## src/rtl/maze_nav_sequencer.sv

```systemverilog
// rtl/maze_nav_sequencer.sv - command-driven maze navigation and animation frame sequencer
module maze_nav_sequencer #(
    parameter int ROWS        = 5,
    parameter int COLS        = 5,
    parameter int H_RES       = 800,
    parameter int V_RES       = 600,
    parameter int MOVE_FRAMES = 100,
    parameter int TURN_FRAMES = 90,
    parameter int ANGLE_STEPS = 360,
    parameter int START_X     = 0,
    parameter int START_Y     = 0,
    parameter int START_DIR   = 0
) (
    input  logic                                  clk_vga,
    input  logic                                  reset_btn,
    input  logic [ROWS*COLS-1:0]                  maze_wall,
    input  logic                                  cmd_valid,
    input  logic [2:0]                            cmd,
    output logic                                  cmd_ready,
    output logic [$clog2(ROWS)-1:0]               pos_x,
    output logic [$clog2(COLS)-1:0]               pos_y,
    output logic [1:0]                            dir,
    output logic [$clog2(ROWS*MOVE_FRAMES+1)-1:0] cam_x,
    output logic [$clog2(COLS*MOVE_FRAMES+1)-1:0] cam_y,
    output logic [$clog2(ANGLE_STEPS)-1:0]        angle,
    output logic [$clog2(H_RES)-1:0]              px,
    output logic [$clog2(V_RES)-1:0]              py,
    output logic                                  pix_valid,
    input  logic                                  pix_ready,
    output logic                                  frame_done,
    output logic                                  rd_buf,
    output logic                                  wr_buf,
    output logic                                  bump,
    output logic                                  busy
);
    localparam int XW   = $clog2(ROWS);
    localparam int YW   = $clog2(COLS);
    localparam int CXW  = $clog2(ROWS*MOVE_FRAMES+1);
    localparam int CYW  = $clog2(COLS*MOVE_FRAMES+1);
    localparam int AW   = $clog2(ANGLE_STEPS);
    localparam int HW   = $clog2(H_RES);
    localparam int VW   = $clog2(V_RES);
    localparam int WIW  = $clog2(ROWS*COLS);
    localparam int NMAX = (MOVE_FRAMES > 2*TURN_FRAMES) ? MOVE_FRAMES : 2*TURN_FRAMES;
    localparam int FW   = $clog2(NMAX+1);

    typedef enum logic [1:0] {S_IDLE, S_FRAME_INIT, S_SCAN, S_SWAP} state_t;
    typedef enum logic [1:0] {OP_MOVE, OP_LEFT, OP_RIGHT, OP_UTURN} op_t;

    state_t         state_q, state_d;
    op_t            op_q, op_d;
    logic [XW-1:0]  pos_x_q, pos_x_d, tgt_x_q, tgt_x_d, tgt_x;
    logic [YW-1:0]  pos_y_q, pos_y_d, tgt_y_q, tgt_y_d, tgt_y;
    logic [1:0]     dir_q, dir_d;
    logic [CXW-1:0] cam_x_q, cam_x_d;
    logic [CYW-1:0] cam_y_q, cam_y_d;
    logic [AW-1:0]  angle_q, angle_d;
    logic [HW-1:0]  px_q, px_d;
    logic [VW-1:0]  py_q, py_d;
    logic [FW-1:0]  frame_idx_q, frame_idx_d, n_q, n_d, off_q, off_d;
    logic           rd_buf_q, rd_buf_d, bump_q, bump_d;
    logic           blocked, accept, start_cmd, scan_last;
    logic [WIW-1:0] wall_idx;

    assign accept    = cmd_valid && cmd_ready;
    assign start_cmd = accept && ((cmd == 3'b001 && !blocked) || cmd == 3'b010 ||
                                  cmd == 3'b011 || cmd == 3'b100);
    assign scan_last = pix_ready && (px_q == HW'(H_RES-1)) && (py_q == VW'(V_RES-1));

    // Neighbour cell along the heading; blocked if it leaves the maze or is a wall
    always_comb begin
        tgt_x   = pos_x_q;
        tgt_y   = pos_y_q;
        blocked = 1'b0;
        unique case (dir_q)
            2'd0: if (pos_x_q == '0) blocked = 1'b1; else tgt_x = pos_x_q - XW'(1);
            2'd1: if (pos_y_q == '0) blocked = 1'b1; else tgt_y = pos_y_q - YW'(1);
            2'd2: if (pos_x_q == XW'(ROWS-1)) blocked = 1'b1; else tgt_x = pos_x_q + XW'(1);
            2'd3: if (pos_y_q == YW'(COLS-1)) blocked = 1'b1; else tgt_y = pos_y_q + YW'(1);
        endcase
        wall_idx = WIW'(int'(tgt_x) * COLS + int'(tgt_y));
        if (!blocked && maze_wall[wall_idx]) blocked = 1'b1;
    end

    // State register
    always_ff @(posedge clk_vga or posedge reset_btn) begin
        if (reset_btn) state_q <= S_IDLE;
        else           state_q <= state_d;
    end

    // Next-state logic
    always_comb begin
        state_d = state_q;
        unique case (state_q)
            S_IDLE:       if (start_cmd) state_d = S_FRAME_INIT;
            S_FRAME_INIT: state_d = S_SCAN;
            S_SCAN:       if (scan_last) state_d = S_SWAP;
            S_SWAP:       state_d = (frame_idx_q == n_q) ? S_IDLE : S_FRAME_INIT;
        endcase
    end

    // State-decoded outputs
    always_comb begin
        cmd_ready  = (state_q == S_IDLE);
        busy       = (state_q != S_IDLE);
        pix_valid  = (state_q == S_SCAN);
        frame_done = (state_q == S_SWAP);
    end

    // Datapath next-state: command latch, per-frame camera step, pixel scan, commit
    always_comb begin
        op_d        = op_q;
        pos_x_d     = pos_x_q;
        pos_y_d     = pos_y_q;
        tgt_x_d     = tgt_x_q;
        tgt_y_d     = tgt_y_q;
        dir_d       = dir_q;
        cam_x_d     = cam_x_q;
        cam_y_d     = cam_y_q;
        angle_d     = angle_q;
        px_d        = px_q;
        py_d        = py_q;
        frame_idx_d = frame_idx_q;
        n_d         = n_q;
        off_d       = off_q;
        rd_buf_d    = rd_buf_q;
        bump_d      = 1'b0;
        unique case (state_q)
            S_IDLE: if (accept) begin
                frame_idx_d = '0;
                off_d       = '0;
                case (cmd)
                    3'b001: if (blocked) bump_d = 1'b1;
                            else begin
                                op_d = OP_MOVE; n_d = FW'(MOVE_FRAMES);
                                tgt_x_d = tgt_x; tgt_y_d = tgt_y;
                            end
                    3'b010: begin op_d = OP_LEFT;  n_d = FW'(TURN_FRAMES);   end
                    3'b011: begin op_d = OP_RIGHT; n_d = FW'(TURN_FRAMES);   end
                    3'b100: begin op_d = OP_UTURN; n_d = FW'(2*TURN_FRAMES); end
                    default: ;
                endcase
            end
            S_FRAME_INIT: begin
                frame_idx_d = frame_idx_q + FW'(1);
                px_d = '0;
                py_d = '0;
                unique case (op_q)
                    OP_MOVE: begin
                        off_d   = off_q + FW'(1);
                        cam_x_d = CXW'(int'(pos_x_q) * MOVE_FRAMES);
                        cam_y_d = CYW'(int'(pos_y_q) * MOVE_FRAMES);
                        unique case (dir_q)
                            2'd0: cam_x_d = CXW'(int'(pos_x_q) * MOVE_FRAMES - int'(off_d));
                            2'd1: cam_y_d = CYW'(int'(pos_y_q) * MOVE_FRAMES - int'(off_d));
                            2'd2: cam_x_d = CXW'(int'(pos_x_q) * MOVE_FRAMES + int'(off_d));
                            2'd3: cam_y_d = CYW'(int'(pos_y_q) * MOVE_FRAMES + int'(off_d));
                        endcase
                    end
                    OP_LEFT, OP_UTURN:
                        angle_d = (angle_q == '0) ? AW'(ANGLE_STEPS-1) : angle_q - AW'(1);
                    OP_RIGHT:
                        angle_d = (angle_q == AW'(ANGLE_STEPS-1)) ? '0 : angle_q + AW'(1);
                endcase
            end
            S_SCAN: if (pix_ready) begin
                if (px_q == HW'(H_RES-1)) begin
                    px_d = '0;
                    if (py_q != VW'(V_RES-1)) py_d = py_q + VW'(1);
                end else begin
                    px_d = px_q + HW'(1);
                end
            end
            S_SWAP: begin
                rd_buf_d = ~rd_buf_q;
                if (frame_idx_q == n_q) begin
                    unique case (op_q)
                        OP_MOVE:  begin pos_x_d = tgt_x_q; pos_y_d = tgt_y_q; off_d = '0; end
                        OP_LEFT:  dir_d = dir_q + 2'd1;
                        OP_RIGHT: dir_d = dir_q - 2'd1;
                        OP_UTURN: dir_d = dir_q + 2'd2;
                    endcase
                end
            end
        endcase
    end

    // Datapath registers; reset restores the start pose with camera aligned to it
    always_ff @(posedge clk_vga or posedge reset_btn) begin
        if (reset_btn) begin
            op_q        <= OP_MOVE;
            pos_x_q     <= XW'(START_X);
            pos_y_q     <= YW'(START_Y);
            tgt_x_q     <= XW'(START_X);
            tgt_y_q     <= YW'(START_Y);
            dir_q       <= 2'(START_DIR);
            cam_x_q     <= CXW'(START_X * MOVE_FRAMES);
            cam_y_q     <= CYW'(START_Y * MOVE_FRAMES);
            angle_q     <= AW'(((4 - START_DIR) % 4) * TURN_FRAMES);
            px_q        <= '0;
            py_q        <= '0;
            frame_idx_q <= '0;
            n_q         <= '0;
            off_q       <= '0;
            rd_buf_q    <= 1'b0;
            bump_q      <= 1'b0;
        end else begin
            op_q        <= op_d;
            pos_x_q     <= pos_x_d;
            pos_y_q     <= pos_y_d;
            tgt_x_q     <= tgt_x_d;
            tgt_y_q     <= tgt_y_d;
            dir_q       <= dir_d;
            cam_x_q     <= cam_x_d;
            cam_y_q     <= cam_y_d;
            angle_q     <= angle_d;
            px_q        <= px_d;
            py_q        <= py_d;
            frame_idx_q <= frame_idx_d;
            n_q         <= n_d;
            off_q       <= off_d;
            rd_buf_q    <= rd_buf_d;
            bump_q      <= bump_d;
        end
    end

    assign pos_x  = pos_x_q;
    assign pos_y  = pos_y_q;
    assign dir    = dir_q;
    assign cam_x  = cam_x_q;
    assign cam_y  = cam_y_q;
    assign angle  = angle_q;
    assign px     = px_q;
    assign py     = py_q;
    assign rd_buf = rd_buf_q;
    assign wr_buf = ~rd_buf_q;
    assign bump   = bump_q;
endmodule
```

## config.mk

```make
export PLATFORM = ihp-sg13g2
export DESIGN_NAME = maze_nav_sequencer
export DESIGN_NICKNAME = d
export VERILOG_FILES = /design/src/rtl/maze_nav_sequencer.sv
export SDC_FILE = /design/constraint.sdc
export NUM_CORES = 1
export LEC_CHECK = 0
export BUFFER_PORTS_ARGS = -buffer_cell sg13g2_buf_4
export CORE_UTILIZATION = 40
export DETAILED_ROUTE_END_ITERATION = 8
export PLACE_DENSITY = 0.59
export SYNTH_ARGS = -nofsm -noshare
export SYNTH_HDL_FRONTEND = slang
export SYNTH_SLANG_ARGS = --single-unit
```

## constraint.sdc

```tcl
create_clock -name clk_vga -period 2.83 [get_ports clk_vga]
set_input_delay 0.283 -clock clk_vga [delete_from_list [all_inputs] [get_ports clk_vga]]
set_output_delay 0.283 -clock clk_vga [all_outputs]
set_load 0.03 [all_outputs]
```

## ihp-sg13g2_excerpts/config.mk

```make
# Excerpt of ihp-sg13g2/config.mk
# The design's config.mk overrides what is set with ?=.
export DONT_USE_CELLS += \
sg13g2_lgcp_1 \
sg13g2_sighold \
sg13g2_slgcp_1 \
sg13g2_dfrbp_2
export CORE_MARGIN ?= 17.5
export PLACE_DENSITY ?= 0.65
export MIN_ROUTING_LAYER    ?= Metal2
export MAX_ROUTING_LAYER    ?= Metal5
```

## ihp-sg13g2_excerpts/tech.lef

```lef
# Excerpt of ihp-sg13g2/lef/sg13g2_tech.lef
LAYER Metal1
  TYPE ROUTING ;
  DIRECTION HORIZONTAL ;
  PITCH 0.42 ;
  WIDTH 0.16 ;
END Metal1
LAYER Metal2
  TYPE ROUTING ;
  DIRECTION VERTICAL ;
  PITCH 0.48 ;
  WIDTH 0.20 ;
END Metal2
LAYER Metal3
  TYPE ROUTING ;
  DIRECTION HORIZONTAL ;
  PITCH 0.42 ;
  WIDTH 0.20 ;
END Metal3
LAYER Metal4
  TYPE ROUTING ;
  DIRECTION VERTICAL ;
  PITCH 0.48 ;
  WIDTH 0.20 ;
END Metal4
LAYER Metal5
  TYPE ROUTING ;
  DIRECTION HORIZONTAL ;
  PITCH 0.42 ;
  WIDTH 0.20 ;
END Metal5
# Excerpt of ihp-sg13g2/lef/sg13g2_stdcell.lef
SITE CoreSite
  CLASS CORE ;
  SIZE 0.48 BY 3.78 ;
END CoreSite
```

## ihp-sg13g2_excerpts/setRC.tcl

```tcl
# Excerpt of ihp-sg13g2/setRC.tcl
# kohm/um and pF/um, for estimates until the routed wires are extracted.
set_layer_rc -layer Metal2 -resistance 2.53519E-03 -capacitance 1.69121E-04
set_layer_rc -layer Metal3 -resistance 1.54329E-03 -capacitance 1.82832E-04
set_layer_rc -layer Metal4 -resistance 6.31424E-04 -capacitance 1.66454E-04
set_layer_rc -layer Metal5 -resistance 6.84051E-04 -capacitance 8.57431E-05
set_wire_rc -signal -resistance 2.07259E-03 -capacitance 1.73072E-04
set_wire_rc -clock -resistance 2.48603E-03 -capacitance 1.44812E-04
```

## ihp-sg13g2_excerpts/cells.lib

```liberty
/* Parts of the Liberty data used for synthesis and timing (excerpt, values as in the source).
   Cells: for some kinds of gate, the type with the most instances after synthesis of run 1. It also
   covers part of the worst setup path after layout of run 1. Delay tables are given for some arcs
   of that path, cut to the rows and columns near its slews and loads. Everything else is left out.
   */
/* ihp-sg13g2/lib/sg13g2_stdcell_typ_1p20V_25C.lib */
library (sg13g2_stdcell_typ_1p20V_25C) {
  delay_model : table_lookup;
  capacitive_load_unit (1,pf);
  leakage_power_unit : "1pW";
  time_unit : "1ns";
  voltage_unit : "1V";
  nom_temperature : 25;
  nom_voltage : 1.2;
  operating_conditions (sg13g2_stdcell_typ_1p20V_25C) {
    process : 1;
    temperature : 25;
    voltage : 1.2;
  }
  lu_table_template (TIMING_DELAY_7x7ds1) {
    variable_1 : input_net_transition;
    variable_2 : total_output_net_capacitance;
  }
  cell (sg13g2_buf_2) {
    area : 9.072;
    pin (X) {
      direction : "output";
      function : "A";
      timing () {
        related_pin : "A";
        timing_sense : positive_unate;
        timing_type : combinational;
        cell_rise (TIMING_DELAY_7x7ds1) {
          index_1 ("0.0966, 0.174");
          index_2 ("0.001, 0.0468");
          values ( \
            "0.0935084, 0.164723", \
            "0.117733, 0.190429" \
          );
        }
      }
    }
    pin (A) {
      direction : "input";
      capacitance : 0.00261926;
    }
  }
  cell (sg13g2_dfrbpq_1) {
    area : 48.9888;
    cell_leakage_power : 510.516;
    pin (Q) {
      direction : "output";
      function : "IQ";
      timing () {
        related_pin : "CLK";
        timing_sense : non_unate;
        timing_type : rising_edge;
        cell_rise (TIMING_DELAY_7x7ds1) {
          index_1 ("0.0186, 0.0966, 0.174");
          index_2 ("0.0234, 0.039, 0.0648");
          values ( \
            "0.221556, 0.264872, 0.336742", \
            "0.259702, 0.303134, 0.374646", \
            "0.28525, 0.328671, 0.400172" \
          );
        }
      }
    }
    pin (CLK) {
      direction : "input";
      capacitance : 0.00276968;
    }
    pin (D) {
      direction : "input";
      capacitance : 0.00141962;
    }
    pin (RESET_B) {
      direction : "input";
      capacitance : 0.00508666;
    }
    ff (IQ,IQN) {
      clear : "RESET_B'";
      clocked_on : "CLK";
      next_state : "D";
    }
  }
  cell (sg13g2_mux4_1) {
    area : 38.1024;
    pin (X) {
      direction : "output";
      function : "(A0*(!S0*!S1))+(A1*(S0*!S1))+(A2*(!S0*S1))+(A3*(S0*S1))";
      timing () {
        related_pin : "A0";
        timing_sense : positive_unate;
        timing_type : combinational;
        cell_fall (TIMING_DELAY_7x7ds1) {
          index_1 ("0.0186, 0.0966, 0.174");
          index_2 ("0.001, 0.0234, 0.039");
          values ( \
            "0.160107, 0.239196, 0.27888", \
            "0.191998, 0.271473, 0.310727", \
            "0.216852, 0.296916, 0.336302" \
          );
        }
      }
    }
    pin (A0) {
      direction : "input";
      capacitance : 0.0027824;
    }
    pin (A1) {
      direction : "input";
      capacitance : 0.00275974;
    }
    pin (A2) {
      direction : "input";
      capacitance : 0.00278105;
    }
    pin (A3) {
      direction : "input";
      capacitance : 0.00284281;
    }
    pin (S0) {
      direction : "input";
      capacitance : 0.00824878;
    }
    pin (S1) {
      direction : "input";
      capacitance : 0.00501805;
    }
  }
  cell (sg13g2_nand4_1) {
    area : 10.8864;
    pin (Y) {
      direction : "output";
      function : "!(A*B*C*D)";
      timing () {
        related_pin : "A";
        timing_sense : negative_unate;
        timing_type : combinational;
        cell_fall (TIMING_DELAY_7x7ds1) {
          index_1 ("0.0186, 0.0966, 0.174");
          index_2 ("0.001, 0.0234, 0.039");
          values ( \
            "0.0571422, 0.23621, 0.358715", \
            "0.0832838, 0.269501, 0.392465", \
            "0.101703, 0.302745, 0.426483" \
          );
        }
      }
    }
    pin (A) {
      direction : "input";
      capacitance : 0.00287103;
    }
    pin (B) {
      direction : "input";
      capacitance : 0.00301034;
    }
    pin (C) {
      direction : "input";
      capacitance : 0.00302907;
    }
    pin (D) {
      direction : "input";
      capacitance : 0.00299934;
    }
  }
  cell (sg13g2_nor2_1) {
    area : 7.2576;
    cell_leakage_power : 82.9235;
    pin (Y) {
      direction : "output";
      function : "!(A+B)";
    }
    pin (A) {
      direction : "input";
      capacitance : 0.00304068;
    }
    pin (B) {
      direction : "input";
      capacitance : 0.00291906;
    }
  }
  cell (sg13g2_nor3_2) {
    area : 16.3296;
    pin (Y) {
      direction : "output";
      function : "!(A+B+C)";
      timing () {
        related_pin : "C";
        timing_sense : negative_unate;
        timing_type : combinational;
        cell_fall (TIMING_DELAY_7x7ds1) {
          index_1 ("0.174, 0.3294, 0.6408");
          index_2 ("0.001, 0.0468, 0.078");
          values ( \
            "0.0543906, 0.156197, 0.200116", \
            "0.0677191, 0.208145, 0.264289", \
            "0.0840272, 0.283749, 0.360884" \
          );
        }
      }
    }
    pin (A) {
      direction : "input";
      capacitance : 0.00575969;
    }
    pin (B) {
      direction : "input";
      capacitance : 0.0057518;
    }
    pin (C) {
      direction : "input";
      capacitance : 0.00557185;
    }
  }
  cell (sg13g2_o21ai_1) {
    area : 9.072;
    cell_leakage_power : 126.64;
    pin (Y) {
      direction : "output";
      function : "!((A1+A2)*B1)";
    }
    pin (A1) {
      direction : "input";
      capacitance : 0.00337155;
    }
    pin (A2) {
      direction : "input";
      capacitance : 0.0033406;
    }
    pin (B1) {
      direction : "input";
      capacitance : 0.00320963;
    }
  }
}
```

* Use of the excerpt's cells after synthesis of run 1 *
cells by type
  cell type                      number  area of all instances (µm²)
  o21ai_1                        96      870.9
  nor2_1                         90      653.2
  dfrbpq_1                       88      4311.0
  nand4_1                        11      119.8
  buf_2                          11      99.8
  mux4_1                         2       76.2
  nor3_2                         2       32.7
  types not in the excerpt (29)  565     5881.5
  all cells                      865     12045.0

* Cell delays on the worst setup path of the routed design of run 1 *
Loads are pin plus wire capacitance. Wire resistance can move a delay away from a plain table lookup.

launch
  kind = flip-flop to flip-flop
  clock arrival at the launching flip-flop = 0.2944 ns

arc by arc
  cell type  arc       edges         wire delay to the input (ns)  input slew (ns)  fanout  load capacitance (pF)  arc delay (ns)
  dfrbpq_1   CLK -> Q  rise -> rise  0.0000                        0.0289           7       0.0342                 0.2563
  buf_1      A -> X    rise -> rise  0.0006                        0.1441           7       0.0348                 0.1937
  nand3b_1   B -> Y    rise -> fall  0.0001                        0.1476           1       0.0037                 0.1108
  a21oi_1    A2 -> Y   fall -> rise  0.0000                        0.0708           4       0.0193                 0.1839
  nor3_2     C -> Y    rise -> fall  0.0002                        0.1887           5       0.0230                 0.1061
  xnor2_1    B -> Y    fall -> rise  0.0003                        0.0862           5       0.0306                 0.2526
  buf_1      A -> X    rise -> rise  0.0002                        0.2819           5       0.0288                 0.2077
  mux2_1     S -> X    rise -> fall  0.0006                        0.1246           1       0.0060                 0.1945
  nor2_1     B -> Y    fall -> rise  0.0001                        0.0422           1       0.0036                 0.0580
  nor3_1     B -> Y    rise -> fall  0.0000                        0.0702           1       0.0041                 0.0545
  mux4_1     A0 -> X   fall -> fall  0.0000                        0.0358           1       0.0045                 0.1796
  a221oi_1   A2 -> Y   fall -> rise  0.0000                        0.0466           1       0.0037                 0.1536
  buf_2      A -> X    rise -> rise  0.0000                        0.1154           3       0.0229                 0.1332
  buf_1      A -> X    rise -> rise  0.0007                        0.0587           2       0.0094                 0.0916
  buf_1      A -> X    rise -> rise  0.0001                        0.0479           3       0.0116                 0.0932
  nand3b_1   A_N -> Y  rise -> rise  0.0000                        0.0558           1       0.0057                 0.0844
  nand4_1    A -> Y    rise -> fall  0.0000                        0.0570           1       0.0034                 0.0896

end of the path
  arrival = 2.7411 ns
  data required time = 2.9974 ns
  path slack = 0.2562 ns

==> impl_metrics.py, run 1 <==
metrics = {
    "timing": {
        "tns_ps": 0,
        "fin_skew_ps": 12.9,
        "slew_violations": 0,
        "drv_fanout": 1,
        "max_freq_mhz": 389,
        "hold_viol_final": 0,
        "setup_viol": 0,
        "finalCritPeriodShare_pct": 90.9,
        "max_slew_margin_pct": 81.9,
        "finalCriticalPeriod_ps": 2570,
        "worst_pin_slew_ps": 454,
        "rsz0062_at_grt": "false",
    },
    "die": {
        "start_util_pct": 41.0,
        "rows": 45,
        "die_w_um": 209,
        "die_area_um2": 43500,
        "die_h_um": 209,
        "boundaryPins": 94,
        "tap_cells": 0,
        "core_area_um2": 29400,
    },
    "synth": {
        "syn-cell-area_um2": 12000,
        "synthTopCellsByArea": "dfrbpq_1 36%, o21ai_1 7.2%, xnor2_1 6.0%",
        "synth_comb_area_leader": "simple AND/OR/NAND/NOR gates",
        "synth_largest_area_cell": "dfrbpq_1",
        "synth-compound-area-share_pct": 16.4,
        "synthXorXnorAreaFrac_pct": 7.95,
        "syn-instance-count": 865,
        "yosys-top-cells-count": "96 x o21ai_1, 90 x nor2_1, 88 x dfrbpq_1, 75 x nand2_1, 57 x buf_1",
        "yosysUniqueCellTypes": 36,
        "yosysMostFrequentCell": "o21ai_1",
        "synth_seq_cells": 88,
        "synth_nets": 897,
        "ys.flop_type": "dfrbpq_1",
        "syn_avg_cell_area_um2": 13.9,
        "yosys_warnings": 1,
        "seq_area_frac_synth_pct": 35.8,
        "synthMuxAreaShare_pct": 5.00,
        "synth-simple-area-share_pct": 25.6,
        "synth_top_area_share_pct": 35.8,
    },
    "grt": {
        "grt_max_degree": 17,
        "antenna_found_initial": 0,
        "grt_pass1_vias": 6165,
        "metal2_usage_pct": 18.4,
        "grt_busiest_layer": "Metal2",
        "overflow": 0,
        "grt_use_metal3_pct": 12.2,
        "grt_pass1_wl_um": 38000,
        "grtUsageTotal_pct": 7.50,
        "grt_use_metal4_pct": 0,
    },
    "job": {
        "maxCapViolations": 0,
    },
    "cells_and_area": {
        "fin_cells": 973,
        "area_delta_synth_final_pct": 15.1,
        "nNetsFinal": 999,
        "drive_above_1_share_pct": 12.6,
        "diodes": 0,
    },
    "place": {
        "dpl.cell_count": 946,
        "io_buffers": 93,
        "hpwl_um": 19100,
        "place.gp.congestion": 0.502,
    },
    "drt": {
        "drc": 0,
        "vias": 6046,
        "drt_iter0_markers": 364,
        "ant_nets": 0,
        "wl_per_cell_um": 24.8,
        "wl_metal3_um": 10700,
        "dr_wl_metal4_um": 638,
        "wl_metal2_um": 12800,
        "routed_via_density": 6.21,
        "wl_um": 24100,
        "firstDrtPassIters": 4,
    },
    "clock_tree": {
        "cts_resized": 0,
        "worstSkewPairLatency_ps": 310,
        "clk_pin_slew_ps": 30,
        "cts-buffers-inserted": 17,
        "clock_path_buffers": 2,
        "ctsHtreeMaxLevel": 4,
        "hold_buffers": 0,
        "cts_tree": "done",
        "postCtsSetupBuffers": 0,
        "clock_sinks": 88,
        "clockRootBuffer": "buf_8",
    },
    "min_path": {
        "min-delay-path-class": "input port to flop",
    },
    "setup_path": {
        "critical_path_required_ps": 3000,
        "cp_max_fo": 7,
        "critPathKind": "flop to flop",
        "arrival_ps": 2740,
        "worstSetupEndpointType": "flop",
        "cp-start-kind": "flop",
    },
    "pwr": {
        "p_per_area_nw_per_um2": 300,
        "leakagePower_nw": 1050,
        "total_power_mw": 4.16,
        "peakVddDrop_mv": 7.57,
    },
    "status": {
        "violations": "fanout limit",
        "status": "finished, violations left",
    },
}
-- layer usage --
metal,vias up,part of all wire [%]
Metal5,-,0.012
Metal2,2736,53
Metal4,2,2.6
Metal3,91,44
Metal1,3217,-
-- per-stage QoR --
stage	hold slack, ps	util [%]	instance area (um^2)	setup WS (ps)
2_1_floorplan	291	-	12000	606
4_1_cts	182	47.1	13800	59.2
6_report	205	47.2	13900	256
3_5_place_dp	279	44.4	13100	74.3
5_1_grt	188	47.2	13900	57.8
3_3_place_gp	274	44.4	13100	179
-- registers in the layout, indices dropped and copies added (netlist names) --
| signal | cells |
|---|---|
| px | 10 |
| py | 10 |
| angle | 9 |
| cam_x | 9 |
| cam_y | 9 |
| frame_idx_q | 8 |
| off_q | 8 |
| n_q | 5 |
| pos_x | 3 |
| pos_y | 3 |
| tgt_x_q | 3 |
| tgt_y_q | 3 |
| dir | 2 |
| op_q | 2 |
| state_q | 2 |
| bump | 1 |
| rd_buf | 1 |
-- critical path, cell delays in order, from the launching register on --
cell	delay, ps
dfrbpq_1	260
buf_1	190
nand3b_1	110
a21oi_1	180
nor3_2	110
xnor2_1	250
buf_1	210
mux2_1	190
nor2_1	60
nor3_1	50
mux4_1	180
a221oi_1	150
buf_2	130
buf_1	90
buf_1	90
nand3b_1	80
nand4_1	90
-- cell usage in the layout, fill, tap and decap left out, drive strengths merged, types with 4 or more instances in the layout --
master and instances:
and4 6, nor2b 11, nand2 76, nor4 7, a22oi 20, xor2 16
nand4 11, and2 18, a21oi 52, inv 50, buf 186, a221oi 13
nor2 92, nand3b 5, nand2b 25, or3 4, dfrbpq 88, nand3 40
a21o 17, and3 7, or2 8, xnor2 50, mux2 29, nor3 41
o21ai 96
-- final timing paths --
check,from,endpoint,slack [ps],cells past startpoint
setup / recovery,dir[0],op_q[1],260,16
hold / removal,cmd[2],n_q[5],200,3
setup reg to reg,dir[0],op_q[1],260,16
hold reg to reg,cam_y[6],cam_y[6],280,2
max in group asynchronous,reset_btn,angle[6],1870,5
min in group asynchronous,reset_btn,rd_buf,250,2
-- layout make-up --
type                            instances  area, um^2
Fill cell                            1773       15500
Clock inverter                          8        43.5
Multi-Input combinational cell        649        6620
Clock buffer                           17         749
Timing Repair Buffer                  169        1910
Inverter                               42         229
Sequential cell                        88        4310
-- cell families after synthesis --
| logic type | count (synthesis) |
|---|---|
| and+or+nand+nor | 354 |
| muxes | 31 |
| buffers and inverters | 128 |
| DFF | 88 |
| AOI/OAI and AO/OA | 198 |
| xor gates and xnor gates | 66 |
-- report_power, final --
| part | internal [mW] | switching, mW | total, mW |
|---|---|---|---|
| clock network | 0.855 | 0.403 | 1.26 |
| logic | 0.345 | 0.484 | 0.829 |
| registers | 1.93 | 0.142 | 2.07 |
Note: power is estimated with default switching activity, not from simulation.
==> run 2, diff against run 1 <==
--- a/config.mk
+++ b/config.mk
@@ -8,7 +8,7 @@
 export BUFFER_PORTS_ARGS = -buffer_cell sg13g2_buf_4
 export CORE_UTILIZATION = 40
 export DETAILED_ROUTE_END_ITERATION = 8
-export PLACE_DENSITY = 0.59
+export PLACE_DENSITY_LB_ADDON = 0.08
 export SYNTH_ARGS = -nofsm -noshare
 export SYNTH_HDL_FRONTEND = slang
 export SYNTH_SLANG_ARGS = --single-unit
==> run 2 against run 1 <==
  * The run still ends with fanout limit unresolved
  * Hold slack improved by 18 ps
  * Non-clock buffer count is 2 higher
  * Critical endpoint is now op_q[0]
  * Clock-buffer cell count did not move
  * Wire length up 3.2%
  * Final cell count increased by 0.21%
  * Sequential power hardly changed
  * Critical path type unchanged
  * Combinational power grew 1%
  * Via count increased by 2.9%
  * First-iteration DRC count grew 13%
  * Clock power about the same
==> impl_metrics.py, run 2 (synthesized netlist as in run 1, its figures left out) <==
metrics = {
    "status": {
        "status": "finished, violations left",
        "violations": "fanout limit",
    },
    "timing": {
        "max_freq_mhz": 396,
        "worst_pin_slew_ps": 391,
        "slew_violations": 0,
        "setup_slack_ps": 307,
        "rsz0062_at_grt": "false",
        "finalCritPeriodShare_pct": 89.1,
        "finalCriticalPeriod_ps": 2520,
        "hold_viol_final": 0,
        "setup_viol": 0,
        "max_slew_margin_pct": 84.4,
        "fin_skew_ps": 3.83,
        "drv_fanout": 1,
        "tns_ps": 0,
    },
    "pwr": {
        "p_per_area_nw_per_um2": 300,
        "leakagePower_nw": 1040,
        "total_power_mw": 4.16,
        "peakVddDrop_mv": 5.62,
    },
    "setup_path": {
        "rrSetupSlack_ps": 310,
        "reg2reg_from": "pos_x[1]",
        "cpMostUsedCell": "buf_1",
        "path_cells": "buf_1 > nand3b_1 > mux2_1 > nand2b_1 > o21ai_1 > nand4_1 > a221oi_1 > mux4_1 > a221oi_1 > buf_2 > buf_1 > buf_1 > o21ai_1 > a21o_1",
        "arrival_ps": 2700,
        "critPathKind": "flop to flop",
        "cp-start-kind": "flop",
        "cp_max_fo": 8,
        "slowest_stage": "a221oi_1",
        "worstReg2RegEnd": "op_q[0]",
        "worstSetupEndpointType": "flop",
        "r2r_cells": 14,
        "crit_end": "op_q[0]",
        "crit_start": "pos_x[1]",
        "cpPeakStageDelay_ps": 300,
        "critical_path_required_ps": 3010,
    },
    "clock_tree": {
        "cts_resized": 0,
        "clk_pin_slew_ps": 30,
        "clockRootBuffer": "buf_8",
        "clock_sinks": 88,
        "cts-buffers-inserted": 17,
        "clock_path_buffers": 2,
        "worstSkewPairLatency_ps": 290,
        "cts_tree": "done",
        "ctsHtreeMaxLevel": 4,
    },
    "die": {
        "tap_cells": 0,
        "die_area_um2": 43500,
        "rows": 45,
        "core_area_um2": 29400,
        "die_w_um": 209,
        "boundaryPins": 94,
        "die_h_um": 209,
        "start_util_pct": 41.0,
    },
    "drt": {
        "wl_per_cell_um": 25.5,
        "wl_um": 24900,
        "wl_metal3_um": 10600,
        "routed_via_density": 6.38,
        "ant_nets": 0,
        "wl_metal2_um": 13500,
        "vias": 6219,
        "firstDrtPassIters": 5,
        "drc": 0,
        "dr_wl_metal4_um": 787,
        "drt_iter0_markers": 411,
    },
    "cells_and_area": {
        "final_common_cell": "o21ai_1",
        "drive_above_1_share_pct": 12.5,
        "area_delta_synth_final_pct": 15.2,
        "nNetsFinal": 1001,
        "layout_common_cells": "96 x o21ai_1, 93 x buf_4, 90 x nor2_1, 88 x dfrbpq_1",
        "diodes": 0,
    },
    "grt": {
        "antenna_found_initial": 0,
        "grt_pass1_wl_um": 39700,
        "grt_max_degree": 17,
        "overflow": 0,
        "grtUsageTotal_pct": 7.70,
        "grt_pass1_vias": 6144,
    },
    "place": {
        "place.gp.congestion": 0.503,
        "place_ws_ps": 64.4,
        "io_buffers": 93,
        "hpwl_um": 19900,
    },
    "min_path": {
        "min-delay-path-class": "input port to flop",
    },
    "job": {
        "maxCapViolations": 0,
    },
}
## run 2: changes by cell type in the layout (fill, tap and decap cells not counted)
cell	delta
buf_1	+3
buf_2	-1
## run 2: worst min-delay path by stage
stage / cells past startpoint / slack, ps / startpoint / endpoint
finish: 3 / 220 / cmd[2] / op_q[1]
CTS: 3 / 200 / cmd[2] / n_q[5]
global route: 3 / 180 / cmd[2] / n_q[5]
floorplan: 2 / 290 / n_q[4] / n_q[4]
detailed placement: 2 / 280 / cam_y[3] / cam_y[3]
global placement: 2 / 270 / cam_y[3] / cam_y[3]
## run 2: area by class of cell
type / count / area (um^2)
sequential: 88 / 4310
clock buffer: 17 / 749
multi-input combinational: 649 / 6620
timing repair buffer: 171 / 1920
inverter: 42 / 229
fill: 1794 / 15500
clock inverter: 8 / 43.5
## run 2: per-stage QoR
step | hold WS, ps | cells | util (%) | instance area (um^2)
finish | 223 | 975 | 47.2 | 13900
floorplan | 291 | 865 | - | 12000
detailed placement | 281 | 945 | 44.4 | 13000
global route | 179 | 975 | 47.2 | 13900
CTS | 196 | 970 | 47.1 | 13800
global placement | 275 | 945 | 44.4 | 13000
## run 2: metal layers
| layer | track usage (%) | vias to the layer above | part of all wire, % |
|---|---|---|---|
| Metal4 | 0.0818 | 0 | 3.2 |
| Metal3 | 12.1 | 152 | 42 |
| Metal1 | - | 3223 | - |
| Metal2 | 19.4 | 2844 | 54 |
| Metal5 | 0 | - | 0 |
## run 2: where the power goes
| part | switching (mW) | total (mW) | internal, mW |
|---|---|---|---|
| logic | 0.493 | 0.838 | 0.345 |
| registers | 0.146 | 2.07 | 1.93 |
| clock network | 0.399 | 1.25 | 0.854 |
## run 2: timing repair
item	in CTS	in global routing
hold endpoints to repair	0	0
endpoints found under the setup margin	0	13
hold buffers	0	0
setup buffers	0	5
## run 2: critical path: cells and delay by family, from the launching register on
kind | cells | cell delay [ps]
AO/OA/AOI/OAI | 5 | 800
flip-flops | 1 | 250
AND/OR/NAND/NOR | 3 | 480
buffers and inverters | 4 | 510
multiplexers | 2 | 370
==> run 3, diff against run 2 <==
--- a/config.mk
+++ b/config.mk
@@ -7,6 +7,7 @@
 export LEC_CHECK = 0
 export BUFFER_PORTS_ARGS = -buffer_cell sg13g2_buf_4
 export CORE_UTILIZATION = 40
+export CTS_BUF_LIST = sg13g2_buf_8
 export DETAILED_ROUTE_END_ITERATION = 8
 export PLACE_DENSITY_LB_ADDON = 0.08
 export SYNTH_ARGS = -nofsm -noshare
==> run 3 against run 2 <==
  * The flow still finishes with violations (fanout limit)
  * Via count grew 0.21%
  * Hold slack improved by 63 ps
  * Die area unchanged
  * Critical path type unchanged
==> impl_metrics.py, run 3 (synthesized netlist as in run 1, its figures left out) <==
metrics = {
    "min_path": {
        "min_from": "cmd[2]",
        "min_to": "op_q[1]",
        "hold_path_depth": 3,
        "min-delay-path-class": "input port to flop",
    },
    "clock_tree": {
        "ctsHtreeMaxLevel": 4,
        "worstSkewPairLatency_ps": 230,
        "clockRootBuffer": "buf_8",
        "clock_sinks": 88,
        "clock_path_buffers": 2,
        "cts_tree": "done",
        "clk_pin_slew_ps": 30,
        "hold_buffers": 0,
        "cts-buffers-inserted": 17,
    },
    "setup_path": {
        "r2r_cells": 14,
        "cpPeakStageDelay_ps": 300,
        "cp-start-kind": "flop",
        "worst-path-buf-inv": 4,
        "cp_max_fo": 8,
        "cpMostUsedCell": "buf_1",
        "critPathKind": "flop to flop",
        "worstSetupEndpointType": "flop",
        "path_cells": "buf_1 > nand3b_1 > mux2_1 > nand2b_1 > o21ai_1 > nand4_1 > a221oi_1 > mux4_1 > a221oi_1 > buf_2 > buf_1 > buf_1 > o21ai_1 > a21o_1",
        "reg2reg_from": "pos_x[1]",
        "arrival_ps": 2630,
        "rrSetupSlack_ps": 310,
        "critical_path_required_ps": 2950,
        "crit_family": "compound AO/OA/AOI/OAI gates",
        "worstReg2RegEnd": "op_q[0]",
        "slowest_stage": "a221oi_1",
    },
    "pwr": {
        "p_seq_share_pct": 56.2,
        "p_sw_uw": 970,
        "clkPwrFrac_pct": 21.1,
        "combPwrFrac_pct": 22.7,
        "sw_frac_of_total_pct": 26.3,
        "p_per_area_nw_per_um2": 273,
        "peakVddDrop_mv": 6.40,
        "p_int_mw": 2.72,
        "total_power_mw": 3.69,
        "leakagePower_nw": 1050,
    },
    "timing": {
        "fin_skew_ps": 2.60,
        "setup_viol": 0,
        "finalCritPeriodShare_pct": 89.0,
        "finalCriticalPeriod_ps": 2520,
        "drv_fanout": 1,
        "max_freq_mhz": 397,
        "max_slew_margin_pct": 84.4,
        "slew_violations": 0,
        "worst_pin_slew_ps": 391,
        "hold_viol_final": 0,
        "tns_ps": 0,
        "rsz0062_at_grt": "false",
    },
    "drt": {
        "wl_per_cell_um": 25.6,
        "routed_via_density": 6.39,
        "drc": 0,
        "drt_iter0_markers": 379,
        "wl_um": 24900,
        "firstDrtPassIters": 5,
        "vias": 6232,
        "ant_nets": 0,
    },
    "place": {
        "place.gp.congestion": 0.503,
        "io_buffers": 93,
        "hpwl_um": 19900,
        "postPlaceCellArea_um2": 13000,
        "dpl.cell_count": 945,
    },
    "die": {
        "rows": 45,
        "die_h_um": 209,
        "start_util_pct": 41.0,
        "die_w_um": 209,
        "die_area_um2": 43500,
        "tap_cells": 0,
        "boundaryPins": 94,
        "core_area_um2": 29400,
    },
    "cells_and_area": {
        "fin_area_um2": 13500,
        "fill_cells": 1828,
        "area_delta_synth_final_pct": 12.3,
        "final_common_cell": "o21ai_1",
        "nNetsFinal": 1001,
        "drive_above_1_share_pct": 12.5,
        "layout_common_cells": "96 x o21ai_1, 93 x buf_4, 90 x nor2_1, 88 x dfrbpq_1",
        "diodes": 0,
        "fin_util_pct": 46.0,
        "fin_cells": 975,
    },
    "grt": {
        "antenna_found_initial": 0,
        "grt_max_degree": 17,
        "grt_pass1_wl_um": 39600,
        "grtUsageTotal_pct": 7.67,
        "grt_pass1_vias": 6131,
        "overflow": 0,
    },
    "job": {
        "maxCapViolations": 0,
    },
    "status": {
        "violations": "fanout limit",
        "status": "finished, violations left",
    },
}
[run 3: cell count changes in the layout (fill, tap and decap cells not counted)]
cell / before / now
buf_16: 16 / 0
buf_8: 1 / 17
[run 3: stage by stage]
step | setup slack, ps | hold slack [ps]
after global placement | 190 | 275
after floorplan | 606 | 291
after global routing | 95.2 | 269
after CTS | 37.8 | 265
final | 313 | 286
after detailed placement | 64.4 | 281
[run 3: final cells by class]
type	count	area (um^2)	area share (%)
sequential	88	4310	31.9
clock inverter	8	43.5	0.322
clock buffer	17	401	2.96
timing repair buffer	171	1920	14.2
inverter	42	229	1.69
multi-input combinational	649	6620	48.9
[run 3: worst max path at each step]
| stage | from | to | slack (ps) | cells after the start |
|---|---|---|---|---|
| final | pos_x[1] | op_q[0] | 310 | 14 |
| after global routing | dir[0] | op_q[0] | 100 | 16 |
| after CTS | pos_x[1] | tgt_x_q[2] | 40 | 12 |
| after detailed placement | pos_x[1] | tgt_x_q[0] | 60 | 12 |
| after global placement | pos_x[1] | tgt_y_q[1] | 190 | 12 |
| after floorplan | pos_y[0] | tgt_x_q[0] | 610 | 17 |
[run 3: power by group through the flow]
| stage | Sequential, mW | Clock [mW] | Combinational, mW |
|---|---|---|---|
| floorplan | 2.13 | 0 | 0.472 |
| global placement | 2.08 | 0 | 0.835 |
| detailed placement | 2.09 | 0 | 0.845 |
| CTS | 2.07 | 0.803 | 0.850 |
| global route | 2.09 | 0.850 | 0.918 |
| finish | 2.07 | 0.777 | 0.838 |
[run 3: timing repair]
action	CTS	global route
resized for setup	0	0
setup buffers	0	5
setup endpoints to repair	0	13
[run 3: tightest hold or removal path, delay by kind of cell]
kind / cells / cell delay, ps
AO/OA/AOI/OAI: 1 / 50
AND/OR/NAND/NOR: 1 / 40
buffers and inverters: 1 / 80
[run 3: metal layers]
metal	GRT usage (%)	vias up	wire, um
Metal5	0	-	0
Metal4	0.0818	0	784
Metal3	12.1	156	10600
Metal2	19.3	2849	13600
Metal1	-	3227	-
